==> src/rtl/card_dispatch_arbiter.sv <==
// card_dispatch_arbiter
//
// Shares one card deck between the player and dealer hand controllers.
// It runs the opening four-card deal (player, dealer, player, dealer) when
// i_newRound arrives, and otherwise serves single-card hit requests. When
// both hands ask at once, they take turns. Each card is fetched with one
// draw strobe. The deck answers DECK_LATENCY cycles later. The card is
// registered and then handed to exactly one hand with a one-cycle load pulse.
//
// Handshake: i_playerReq / i_dealerReq are levels. They are looked at only
// while the arbiter is idle. A requester drops its level on the edge where
// it sees its load pulse; a level still high after that counts as a new
// request. o_deckDraw is a one-cycle strobe, and i_deckCard must be valid
// exactly DECK_LATENCY cycles later. o_card is valid while o_playerLoad or
// o_dealerLoad is high, and holds its value otherwise.
//
// Ports:
//   i_clk, i_reset     clock (rising edge), asynchronous active-high reset
//   i_newRound         pulse, start the opening deal (ignored unless idle)
//   i_playerReq        level, player wants a card
//   i_dealerReq        level, dealer wants a card
//   o_deckDraw         draw strobe to the deck
//   i_deckCard         card from the deck
//   o_card             registered card for the hand being loaded
//   o_playerLoad       player hand adds o_card
//   o_dealerLoad       dealer hand adds o_card
//   o_busy             high whenever the FSM is not idle
//   o_dealDone         pulses with the fourth opening-deal load
//   o_lastGrant        0 = last card went to player, 1 = to dealer
module card_dispatch_arbiter #(
  parameter int DECK_LATENCY = 1,
  parameter int CARD_W       = 6
) (
  input  logic              i_clk,
  input  logic              i_reset,
  input  logic              i_newRound,
  input  logic              i_playerReq,
  input  logic              i_dealerReq,
  output logic              o_deckDraw,
  input  logic [CARD_W-1:0] i_deckCard,
  output logic [CARD_W-1:0] o_card,
  output logic              o_playerLoad,
  output logic              o_dealerLoad,
  output logic              o_busy,
  output logic              o_dealDone,
  output logic              o_lastGrant
);

  localparam logic [1:0] S_IDLE    = 2'd0;
  localparam logic [1:0] S_ISSUE   = 2'd1;
  localparam logic [1:0] S_WAIT    = 2'd2;
  localparam logic [1:0] S_DELIVER = 2'd3;

  // The wait counter counts down to zero. The card is captured on the
  // cycle the counter reads zero, so the counter starts at DECK_LATENCY-1.
  localparam logic [2:0] WAIT_LOAD = 3'(DECK_LATENCY - 1);

  logic [1:0] state;
  logic [2:0] waitCnt;
  logic       dealMode;
  logic [1:0] dealIdx;
  logic       target;    // 0 = player, 1 = dealer

  // Every output is a flop. Each output is set on the edge that enters the
  // state it belongs to, so each pulse lines up with its state cycle.
  always_ff @(posedge i_clk or posedge i_reset) begin
    if (i_reset) begin
      state        <= S_IDLE;
      waitCnt      <= '0;
      dealMode     <= 1'b0;
      dealIdx      <= 2'd0;
      target       <= 1'b0;
      o_deckDraw   <= 1'b0;
      o_card       <= '0;
      o_playerLoad <= 1'b0;
      o_dealerLoad <= 1'b0;
      o_busy       <= 1'b0;
      o_dealDone   <= 1'b0;
      o_lastGrant  <= 1'b1;
    end else begin
      o_deckDraw   <= 1'b0;
      o_playerLoad <= 1'b0;
      o_dealerLoad <= 1'b0;
      o_dealDone   <= 1'b0;
      case (state)
        S_IDLE: begin
          if (i_newRound) begin
            dealMode   <= 1'b1;
            dealIdx    <= 2'd0;
            target     <= 1'b0;
            state      <= S_ISSUE;
            o_deckDraw <= 1'b1;
            o_busy     <= 1'b1;
          end else if (i_playerReq || i_dealerReq) begin
            // On a tie, the side that did not get the last card wins.
            // With only one requester, i_dealerReq alone names the target.
            target     <= (i_playerReq && i_dealerReq) ? ~o_lastGrant : i_dealerReq;
            state      <= S_ISSUE;
            o_deckDraw <= 1'b1;
            o_busy     <= 1'b1;
          end else begin
            o_busy <= 1'b0;
          end
        end
        S_ISSUE: begin
          state   <= S_WAIT;
          waitCnt <= WAIT_LOAD;
          o_busy  <= 1'b1;
        end
        S_WAIT: begin
          o_busy <= 1'b1;
          if (waitCnt == 3'd0) begin
            o_card       <= i_deckCard;
            state        <= S_DELIVER;
            o_playerLoad <= ~target;
            o_dealerLoad <= target;
            o_lastGrant  <= target;
            o_dealDone   <= dealMode && (dealIdx == 2'd3);
          end else begin
            waitCnt <= waitCnt - 3'd1;
          end
        end
        S_DELIVER: begin
          if (dealMode && (dealIdx != 2'd3)) begin
            // Deal order alternates player/dealer, so bit 0 of the next
            // index names the next target.
            dealIdx    <= dealIdx + 2'd1;
            target     <= ~dealIdx[0];
            state      <= S_ISSUE;
            o_deckDraw <= 1'b1;
            o_busy     <= 1'b1;
          end else begin
            dealMode <= 1'b0;
            dealIdx  <= 2'd0;
            state    <= S_IDLE;
            o_busy   <= 1'b0;
          end
        end
        default: begin
          state  <= S_IDLE;
          o_busy <= 1'b0;
        end
      endcase
    end
  end

endmodule

==> config.mk <==
export PLATFORM = ihp-sg13g2
export DESIGN_NAME = card_dispatch_arbiter
export DESIGN_NICKNAME = d
export VERILOG_FILES = /design/src/rtl/card_dispatch_arbiter.sv
export SDC_FILE = /design/constraint.sdc
export NUM_CORES = 1
export LEC_CHECK = 0
export BUFFER_PORTS_ARGS = -buffer_cell sg13g2_buf_2
export CAP_MARGIN = 20
export CORE_UTILIZATION = 39
export DETAILED_ROUTE_END_ITERATION = 12
export PLACE_DENSITY = 0.7
export SYNTH_ARGS = -nofsm -noshare
export SYNTH_HDL_FRONTEND = slang
export SYNTH_SLANG_ARGS = --single-unit
==> constraint.sdc <==
create_clock -name i_clk -period 2.4 [get_ports i_clk]
set_clock_uncertainty 0.2 [all_clocks]
set_input_delay 0.48 -clock i_clk [delete_from_list [all_inputs] [get_ports i_clk]]
set_output_delay 0.48 -clock i_clk [all_outputs]
set_load 0.01 [all_outputs]
Word-level counts from Yosys, hierarchy flattened. Index checks and enable logic that the tools add are counted.

Bits in registers: 21. Input bits: 11. Output and inout bits: 12. Word-level logic and storage cells: 72.

Add/sub/neg operators: 2. Equal/unequal tests: 11. Mux-type cells: 29. Bitwise operators: 3. Reductions and logical operators: 15.

Operators with widths (number): $mux 1 (16); $ne 2x2->1 const B (6); $mux 2 (5); $pmux 2 s4 (1); $reduce_and 2->1 (4); $eq 2x2->1 const B (3); $pmux 1 s2 (3); $pmux 3 s2 (1); $reduce_and 3->1 (2); $pmux 2 s2 (1); $reduce_bool 2->1 (2); $logic_and 1x1->1 (3); $logic_not 3->1 (1); $mux 3 (1); $ne 3x3->1 const B (1); $not 1->1 (3); $pmux 1 s3 (1); $sub 3x1->3 const B (1); $add 2x1->2 const B (1); $eq 2x1->1 const B (1); $logic_not 2->1 (1); $reduce_or 2->1 (1); $logic_or 1x1->1 (1).

Longest topological paths before layout. Gate-level depths: netlist of the first run.

Depth after elaboration: 5. Mapped depth: 5. Gate-level depth less buffers: 4.

Least setup slack after synthesis of the first run. No wires, ideal clock.

Kind: in2reg. Start: in i_newRound. End: reg target. Library setup time: 118 ps. Arrival time: 856 ps. Data required time: 2082 ps. Slack: 1226 ps. Stages on the path: 3. Buffers on the path: 0. Path through: nor3_1 o21ai_1 mux2_1.

Word-level cells in the longest chain between the ends: 2. Elaborated cells on any way between the ends: 4. Those cells by class: eq/ne (1); mux (2); reduce/logical (1).

Ends and longest elaborated chain: start, declared (RTL line 36) `input logic i_newRound,`; $ne 3x3->1 (no line) or $mux 1 (tied branches); $reduce_and 3->1 (no line) or $pmux 1 s2 (tied branches); end signal, assigned (RTL line 97) `target <= (i_playerReq && i_dealerReq) ? ~o_lastGrant : i_dealerReq;`; end signal, assigned (RTL line 128) `target <= ~dealIdx[0];`; end, declared (RTL line 62) `logic target;`.

Several ways; a longest one is shown, not always the timed one. A chain may end at the register's enable or synchronous reset.

Worst setup path in the final report of the first run.
Start: reg state[1]. End: reg o_dealDone.

Word-level cells in the longest chain between the ends: 2.

Ends and longest elaborated chain: start, declared (RTL line 58) `logic [1:0] state;`; start signal, assigned (RTL line 68) `state <= S_IDLE;`; start signal, assigned (RTL line 91) `state <= S_ISSUE;`; start signal, assigned (RTL line 98) `state <= S_ISSUE;`; $eq 2x2->1 (RTL line 85) `case (state)`; $mux 1 (RTL line 85); end signal, assigned (RTL line 118) `o_dealDone <= dealMode && (dealIdx == 2'd3);`; end, declared (RTL line 45) `output logic o_dealDone,`.

No other way between the ends.

==> impl_metrics.ini, run 1 <==
[clock_tree]
ctsResizeCount = 0
cts_hold_buf = 0
clkSlewWorstSetupHoldPaths_ps = 70
cts_htree_levels = 2
insertion_delay_ps = 200
cts_tree = done
cts_sinks = 21
cts_made_buffers = 5
clockBufferDepth = 2
cts_setup_buffers = 0
cts_root_buffer = buf_2

[routing]
drt_iter0_markers = 52
routed_via_density = 5.96
drtAntennaViolNets = 0
totalWireLength_um = 2780
route.metal4.wl_um = 39
dr_wl_metal3_um = 1400
drc = 0
metal2_length_um = 1350
detail_route.first_pass.iterations = 4
vias = 703
wl_per_cell_um = 23.6

[cells_and_area]
diodes = 0
finalNonFillerCells = 118
mostFrequentLayoutCells = buf_2 (27), dfrbpq_1 (21), inv_1 (11)
syn_to_final_growth_pct = 16.5
stdcell_area_mm2 = 0.00193
final_layout_size_suffix_gt1_share_pct = 24.6
final_common_cell = buf_2
nNetsFinal = 128
final_core_util_pct = 49.3

[yosys]
synth_comb_area_leader = simple AND/OR/NAND/NOR gates
synth_cell_types = 21
synth_warnings = 1
synth-simple-area-share_pct = 16.3
synthesis.nets = 96
synth_mux_area_share_pct = 7.66
syn_inst = 85
synth-seq-cells = 21
syn_area_per_cell_um2 = 19.5
synth.area.top_cells = dfrbpq_1 (62%), mux2_1 (7.7%), o21ai_1 (4.9%), nor2_1 (3.1%), inv_1 (2.6%)
seq_area_frac_synth_pct = 62.0
synth_top_area_share_pct = 62.0
synthXorXnorAreaFrac_pct = 0.875
synth_area_mm2 = 0.00166
synth_compound_area_share_pct = 9.07
synth_top_area_cell = dfrbpq_1

[die]
taps = 0
fp.dieH_um = 100
boundaryPins = 23
start_util_pct = 42.3
rows = 16
die-area_mm2 = 0.0100
core_area_mm2 = 0.00392
die_w_um = 100

[critical_path]
cpPeakStageDelay_ps = 280
worstPathMaxFanout = 7
critPathKind = flip-flop to flip-flop
worstPathArrival_ps = 1190
crit_path_start_kind = flip-flop
r2r_start = state[1]
cp.required_ps = 2270
slowest_stage = dfrbpq_1
cp_cell_sequence = nand2b_2 > nor3_2 > buf_1 > and4_1
startpoint = state[1]
cp-end-kind = flip-flop

[place]
placed_cells = 110
portBuffers = 22
globalplace.congestion = 0.441
dpl_cell_area_mm2 = 0.00187
hpwl_um = 2190
place_ws_ps = 1070

[sta]
worst_pin_slew_ps = 256
final.hold.worst_slack_ps = 74.9
fin_crit_ps = 1320
slew_violations = 0
hold_viol = 0
rsz0062_at_grt = no
period_share_pct = 55.0
fin_ws_ps = 1080
fmax_mhz = 757
finalSetupTns_ps = 0
drv_fanout = 0
max_slew_margin_pct = 89.8
finalSetupViolations = 0

[global_routing]
antenna_found_initial = 0
track_usage_pct = 4.18
first_global_vias = 745
grt_overflow_total = 0
grt_max_degree = 9
grt_pass1_wl_um = 4490

[flow_run]
cap_violations = 0

[pwr]
finalPower_mw = 1.17
p_leak_nw = 132
irDropWorstVdd_uv = 2240
p_per_area_mw_per_mm2 = 604

[hold_path]
worstHoldStart = target
holdCritPathClass = flip-flop to flip-flop

[status]
status = finished, final reports clean
layer usage:
| layer | share of wire, % | track usage (%) |
|---|---|---|
| Metal2 | 48 | 10.3 |
| Metal3 | 50 | 6.86 |
| Metal4 | 1.4 | 0 |
| Metal5 | 0 | 0 |
state kept, by name (all words and copies together) (netlist names), 2 cells and up:
signal   count
dealIdx      2
waitCnt      3
state        2
o_card       6
kinds of logic after synthesis:
family	after synthesis
flip-flops	21
AO/OA/AOI/OAI	16
multiplexers	7
XOR/XNOR	1
AND/OR/NAND/NOR	30
buffers and inverters	10
worst max-delay path: cells and delay by family (launching register included):
family / cells / cell delay, ps
buffers and inverters: 1 / 200
DFF: 1 / 280
and+or+nand+nor: 3 / 520
synth_stat cells (all sizes together):
library cell / number
a21oi: 4
a22oi: 3
and2: 1
and4: 1
buf: 2
dfrbpq: 21
inv: 8
mux2: 7
nand2: 6
nand2b: 2
nand3: 3
nand4: 2
nor2: 7
nor2b: 1
nor3: 5
o21ai: 9
or2: 2
xor2: 1
area by class of cell:
cell class                      instances  area (um2)
Inverter                                8        43.5
Clock inverter                          3        16.3
Clock buffer                            5        45.4
Sequential cell                        21        1030
Timing Repair Buffer                   27         236
Multi-Input combinational cell         54         562
Fill cell                             235        1990
path summary, 6_finish.rpt:
check / end / slack, ps / cells after the start
max: o_dealDone / 1080 / 4
min: o_playerLoad / 70 / 1
max reg2reg: o_dealDone / 1080 / 4
min reg2reg: o_playerLoad / 70 / 1
max in group asynchronous: dealIdx[1] / 1290 / 3
min in group asynchronous: o_card[1] / 430 / 2
power by group:
group	switching [mW]	total (mW)	internal [mW]
sequential	0.0624	0.718	0.655
combinational	0.167	0.328	0.161
clock	0.0753	0.121	0.0454
Note: power is estimated with default switching activity, not from simulation.
==> run 2: changes to the inputs <==
Settings changed: PLACE_DENSITY 0.7 to 0.72.
Clock period 2.4 ns to 1.1 ns, I/O delays scaled along.
==> run 2 against run 1 <==
Combinational power rose to 2.7 times the previous value. First-iteration DRC count shrank 60%. Sequential power is 110% higher. Maximum frequency grew 24%. Power up 130%. Via count up 7.0%. Critical path depth unchanged. Critical path type unchanged. Critical endpoint is now o_card[1]. Highest routed layer unchanged.
==> impl_metrics.ini, run 2 (same netlist as run 1, synthesis figures left out) <==
[status]
status = finished, final reports clean

[cells_and_area]
regMostFlops = o_card
final_layout_size_suffix_gt1_share_pct = 24.3
largest_reg_flops = 6
mostFrequentLayoutCells = buf_2 (28), dfrbpq_1 (21), buf_1 (15)
syn_to_final_growth_pct = 29.6
fillers = 213
stdcell_area_mm2 = 0.00215
final_core_util_pct = 54.9
diodes = 0
final_common_cell = buf_2
top_regs = o_card (6), waitCnt (3)
nNetsFinal = 146

[die]
taps = 0
die_w_um = 100
fp.dieH_um = 100
core_area_mm2 = 0.00392
start_util_pct = 42.3
die-area_mm2 = 0.0100
rows = 16
boundaryPins = 23

[flow_run]
cap_violations = 0

[routing]
routed_via_density = 5.53
metal2_length_um = 1490
detail_route.first_pass.iterations = 4
drt_iter0_markers = 21
vias = 752
route.metal4.wl_um = 20
totalWireLength_um = 2960
wl_per_cell_um = 21.7
drtAntennaViolNets = 0
dr_wl_metal3_um = 1450
drc = 0

[clock_tree]
cts_tree = done
cts_sinks = 21
cts_htree_levels = 2
clockBufferDepth = 2
cts_made_buffers = 5
ctsResizeCount = 0
clkSlewWorstSetupHoldPaths_ps = 60
cts_root_buffer = buf_2
insertion_delay_ps = 190

[sta]
hold_viol = 0
period_share_pct = 96.4
slew_violations = 0
max_slew_margin_pct = 91.1
finalSetupViolations = 0
drv_fanout = 0
worst_pin_slew_ps = 224
rsz0062_at_grt = yes
final.hold.worst_slack_ps = 22.6
fmax_mhz = 943
fin_crit_ps = 1060

[pwr]
clkPwrFrac_pct = 9.9
combinationalPowerShare_pct = 32.7
finalPower_mw = 2.66
p_per_area_mw_per_mm2 = 1240
switching_share_pct = 25.7
pwr-share-seq_pct = 57.4
p_int_mw = 1.98
p_leak_nw = 125
p_sw_uw = 685
irDropWorstVdd_uv = 6150

[global_routing]
grt_max_degree = 9
first_global_vias = 780
grt_pass1_wl_um = 4740
track_usage_pct = 4.49
grt_overflow_total = 0
antenna_found_initial = 0

[critical_path]
worstPathArrival_ps = 940
crit_path_start_kind = flip-flop
reg2reg_setup_slack_ps = 40
critPathKind = flip-flop to flip-flop
cp.required_ps = 980
r2r_start = state[0]
cp-end-kind = flip-flop
startpoint = state[0]
ff2ff_path_depth = 4
worstPathMaxFanout = 8
r2r-end = o_card[1]

[hold_path]
holdPathStages = 2
hold_end = o_card[3]
holdCritPathClass = input pin to flip-flop
worstHoldStart = i_deckCard[3]

[place]
portBuffers = 22
hpwl_um = 2210
dpl_cell_area_mm2 = 0.00199
globalplace.congestion = 0.462
-- run 2: changes by cell type in the layout (fill, tap and decap cells not counted), sizes merged --
cell         delta
dlygate4sd3     +4
buf            +14
-- run 2: critical path: stages, from the launching register on --
cell and delay [ps]:
dfrbpq_1 190, or2_1 140, nor3_2 130, buf_8 130, mux2_1 160
-- run 2: cell type report --
cell class	count	area (um2)	area share, %
flip-flops and latches	21	1030	47.8
multi-input cells	54	562	26.2
repair buffers	45	454	21.1
clock buffers	5	45.4	2.11
inverters	8	43.5	2.03
clock inverters	3	16.3	0.759
-- run 2: worst max path at each step --
stage / slack [ps] / to
2_1_floorplan: 10 / o_card[0]
3_3_place_gp: 40 / o_busy
3_5_place_dp: 30 / o_card[3]
4_1_cts: 20 / o_card[1]
5_1_grt: -30 / o_card[3]
6_report: 40 / o_card[1]
-- run 2: power groups by stage --
| stage | Sequential, mW | Combinational (mW) | Clock, mW |
|---|---|---|---|
| after floorplan | 1.57 | 0.470 | 0 |
| after global placement | 1.54 | 0.820 | 0 |
| after detailed placement | 1.55 | 0.841 | 0 |
| after CTS | 1.53 | 0.854 | 0.276 |
| after global routing | 1.55 | 0.960 | 0.305 |
| final | 1.53 | 0.871 | 0.262 |
-- run 2: metrics by stage --
stage | cells | worst slack, ps | TNS (ps)
final | 136 | 39.2 | 0
after global routing | 136 | -29.3 | -191
after CTS | 131 | 18.6 | 0
after detailed placement | 120 | 30.8 | 0
after global placement | 120 | 40.6 | 0
after floorplan | 85 | 12.9 | 0
-- run 2: timing repair --
| action | in CTS | in global routing |
|---|---|---|
| setup endpoints to repair | 0 | 10 |
| hold buffers | 3 | 1 |
| setup buffers | 0 | 4 |
| hold endpoints to repair | 3 | 1 |
-- run 2: routing by layer --
metal | share of wire, % | GRT usage (%) | vias up
Metal1 | - | - | 407
Metal2 | 50 | 11.2 | 337
Metal5 | 0 | 0 | -
Metal4 | 0.68 | 0 | 0
Metal3 | 49 | 7.20 | 8
==> run 3: changes to the inputs <==
Settings changed: CORE_MARGIN from default to 25, SETUP_SLACK_MARGIN from default to 0.4.
==> run 3 against run 2 <==
Critical endpoint is now o_card[0]. Via count increased by 6.6%. The run now ends with setup timing unresolved. Power increased by 13%. Clock-buffer cell count unchanged. Combinational power increased by 39%. Largest cell class unchanged. Utilization increased by 4.0 points.
==> impl_metrics.ini, run 3 (same netlist as run 1, synthesis figures left out) <==
[status]
status = finished with violations
failed_checks = setup timing

[routing]
wl_per_cell_um = 24.1
drc = 0
vias = 802
detail_route.first_pass.iterations = 4
dr_wl_metal3_um = 1550
totalWireLength_um = 3420
routed_via_density = 5.65
route.metal4.wl_um = 80
drt_iter0_markers = 83
metal2_length_um = 1790
drtAntennaViolNets = 0

[cells_and_area]
final_layout_size_suffix_gt1_share_pct = 43.0
final_common_cell = buf_2
largest_reg_flops = 6
regMostFlops = o_card
top_regs = o_card (6), waitCnt (3)
nNetsFinal = 152
finalNonFillerCells = 142
syn_to_final_growth_pct = 38.2
fillers = 210
diodes = 0
mostFrequentLayoutCells = buf_2 (34), dfrbpq_1 (15), buf_1 (15)
final_core_util_pct = 58.9

[die]
start_util_pct = 42.6
die_w_um = 115
rows = 16
taps = 0
fp.dieH_um = 115
boundaryPins = 23
die-area_mm2 = 0.0133
core_area_mm2 = 0.00389

[critical_path]
critPathKind = flip-flop to flip-flop
cp.required_ps = 980
cpPeakStageDelay_ps = 210
r2r_start = state[0]
cp_top_family = simple AND/OR/NAND/NOR gates
r2r-end = o_card[0]
worstPathMaxFanout = 4
cp.buffers_inverters = 1
ff2ff_path_depth = 4
crit_path_start_kind = flip-flop
cp_cell_sequence = or2_1 > nor3_2 > buf_2 > mux2_1
reg2reg_setup_slack_ps = -10
cp-end-kind = flip-flop
worstPathArrival_ps = 990
slowest_stage = dfrbpq_2

[clock_tree]
cts_tree = done
clkSlewWorstSetupHoldPaths_ps = 70
clockBufferDepth = 2
cts_made_buffers = 5
insertion_delay_ps = 200
cts_htree_levels = 2
cts_hold_buf = 0
cts_root_buffer = buf_2
cts_sinks = 21

[global_routing]
grt-busiest-layer = Metal2
grt_pass1_wl_um = 5090
grt_use_metal3_pct = 5.73
use_metal4_pct = 0
antenna_found_initial = 0
track_usage_pct = 3.50
grt_overflow_total = 0
metal2_usage_pct = 8.58
first_global_vias = 770
grt_max_degree = 9

[sta]
finalSetupViolations = 2
rsz0062_at_grt = yes
hold_viol = 0
drv_fanout = 0
worst_pin_slew_ps = 173
period_share_pct = 101
max_slew_margin_pct = 93.1
slew_violations = 0
fmax_mhz = 898
fin_crit_ps = 1110
fin_ws_ps = -13.6

[hold_path]
holdCritPathClass = input pin to flip-flop
hold_end = o_card[2]
holdPathStages = 2
worstHoldStart = i_deckCard[2]

[pwr]
combinationalPowerShare_pct = 40.4
irDropWorstVdd_uv = 7140
clkPwrFrac_pct = 8.7
p_leak_nw = 115
p_per_area_mw_per_mm2 = 1310
p_int_mw = 2.22
finalPower_mw = 3.01
switching_share_pct = 26.4
p_sw_uw = 794
pwr-share-seq_pct = 50.9

[place]
hpwl_um = 2400
placed_cells = 119
globalplace.congestion = 0.519
place_ws_ps = 30.7
portBuffers = 22

[flow_run]
cap_violations = 0
==> run 3: worst max path at each step <==
stage	startpoint	to	depth (start not counted)
detailed placement	state[0]	target	4
CTS	waitCnt[0]	o_card[1]	4
global placement	state[0]	target	4
global route	waitCnt[1]	o_card[0]	4
floorplan	waitCnt[1]	o_card[0]	3
finish	state[0]	o_card[0]	4
==> run 3: repair_timing <==
item                                    4_1_cts  5_1_grt
cloned                                        0        0
endpoints found under the setup margin       33       33
setup buffers                                10        5
gates resized for setup                      11       15
pin swaps                                     6        7
hold endpoints to repair                      0        1
==> run 3: cell type report <==
class,count,area (um2),area share [%]
Sequential cell,21,1040,45.4
Multi-Input combinational cell,54,604,26.4
Timing Repair Buffer,51,528,23.0
Inverter,8,58.1,2.53
Clock buffer,5,45.4,1.98
Clock inverter,3,16.3,0.713
==> run 3: layer usage <==
| metal | part of all wire, % | vias up |
|---|---|---|
| Metal1 | - | 421 |
| Metal2 | 52 | 350 |
| Metal3 | 45 | 31 |
| Metal4 | 2.3 | 0 |
| Metal5 | 0 | - |
==> run 3: stage by stage <==
| step | hold slack (ps) | setup TNS [ps] | cell area [um2] |
|---|---|---|---|
| 4_1_cts | 15.4 | 0 | 2160 |
| 3_3_place_gp | 58.8 | 0 | 1980 |
| 6_report | 22.3 | -25.2 | 2290 |
| 5_1_grt | -5.15 | -358 | 2290 |
| 3_5_place_dp | 59.3 | 0 | 1980 |
| 2_1_floorplan | 37.1 | 0 | 1700 |
==> run 3: power groups by stage <==
stage / clock, mW / combinational, mW / sequential (mW)
2_1_floorplan: 0 / 0.505 / 1.58
3_3_place_gp: 0 / 0.862 / 1.54
3_5_place_dp: 0 / 0.889 / 1.55
4_1_cts: 0.270 / 1.02 / 1.52
5_1_grt: 0.306 / 1.32 / 1.55
6_report: 0.262 / 1.21 / 1.53
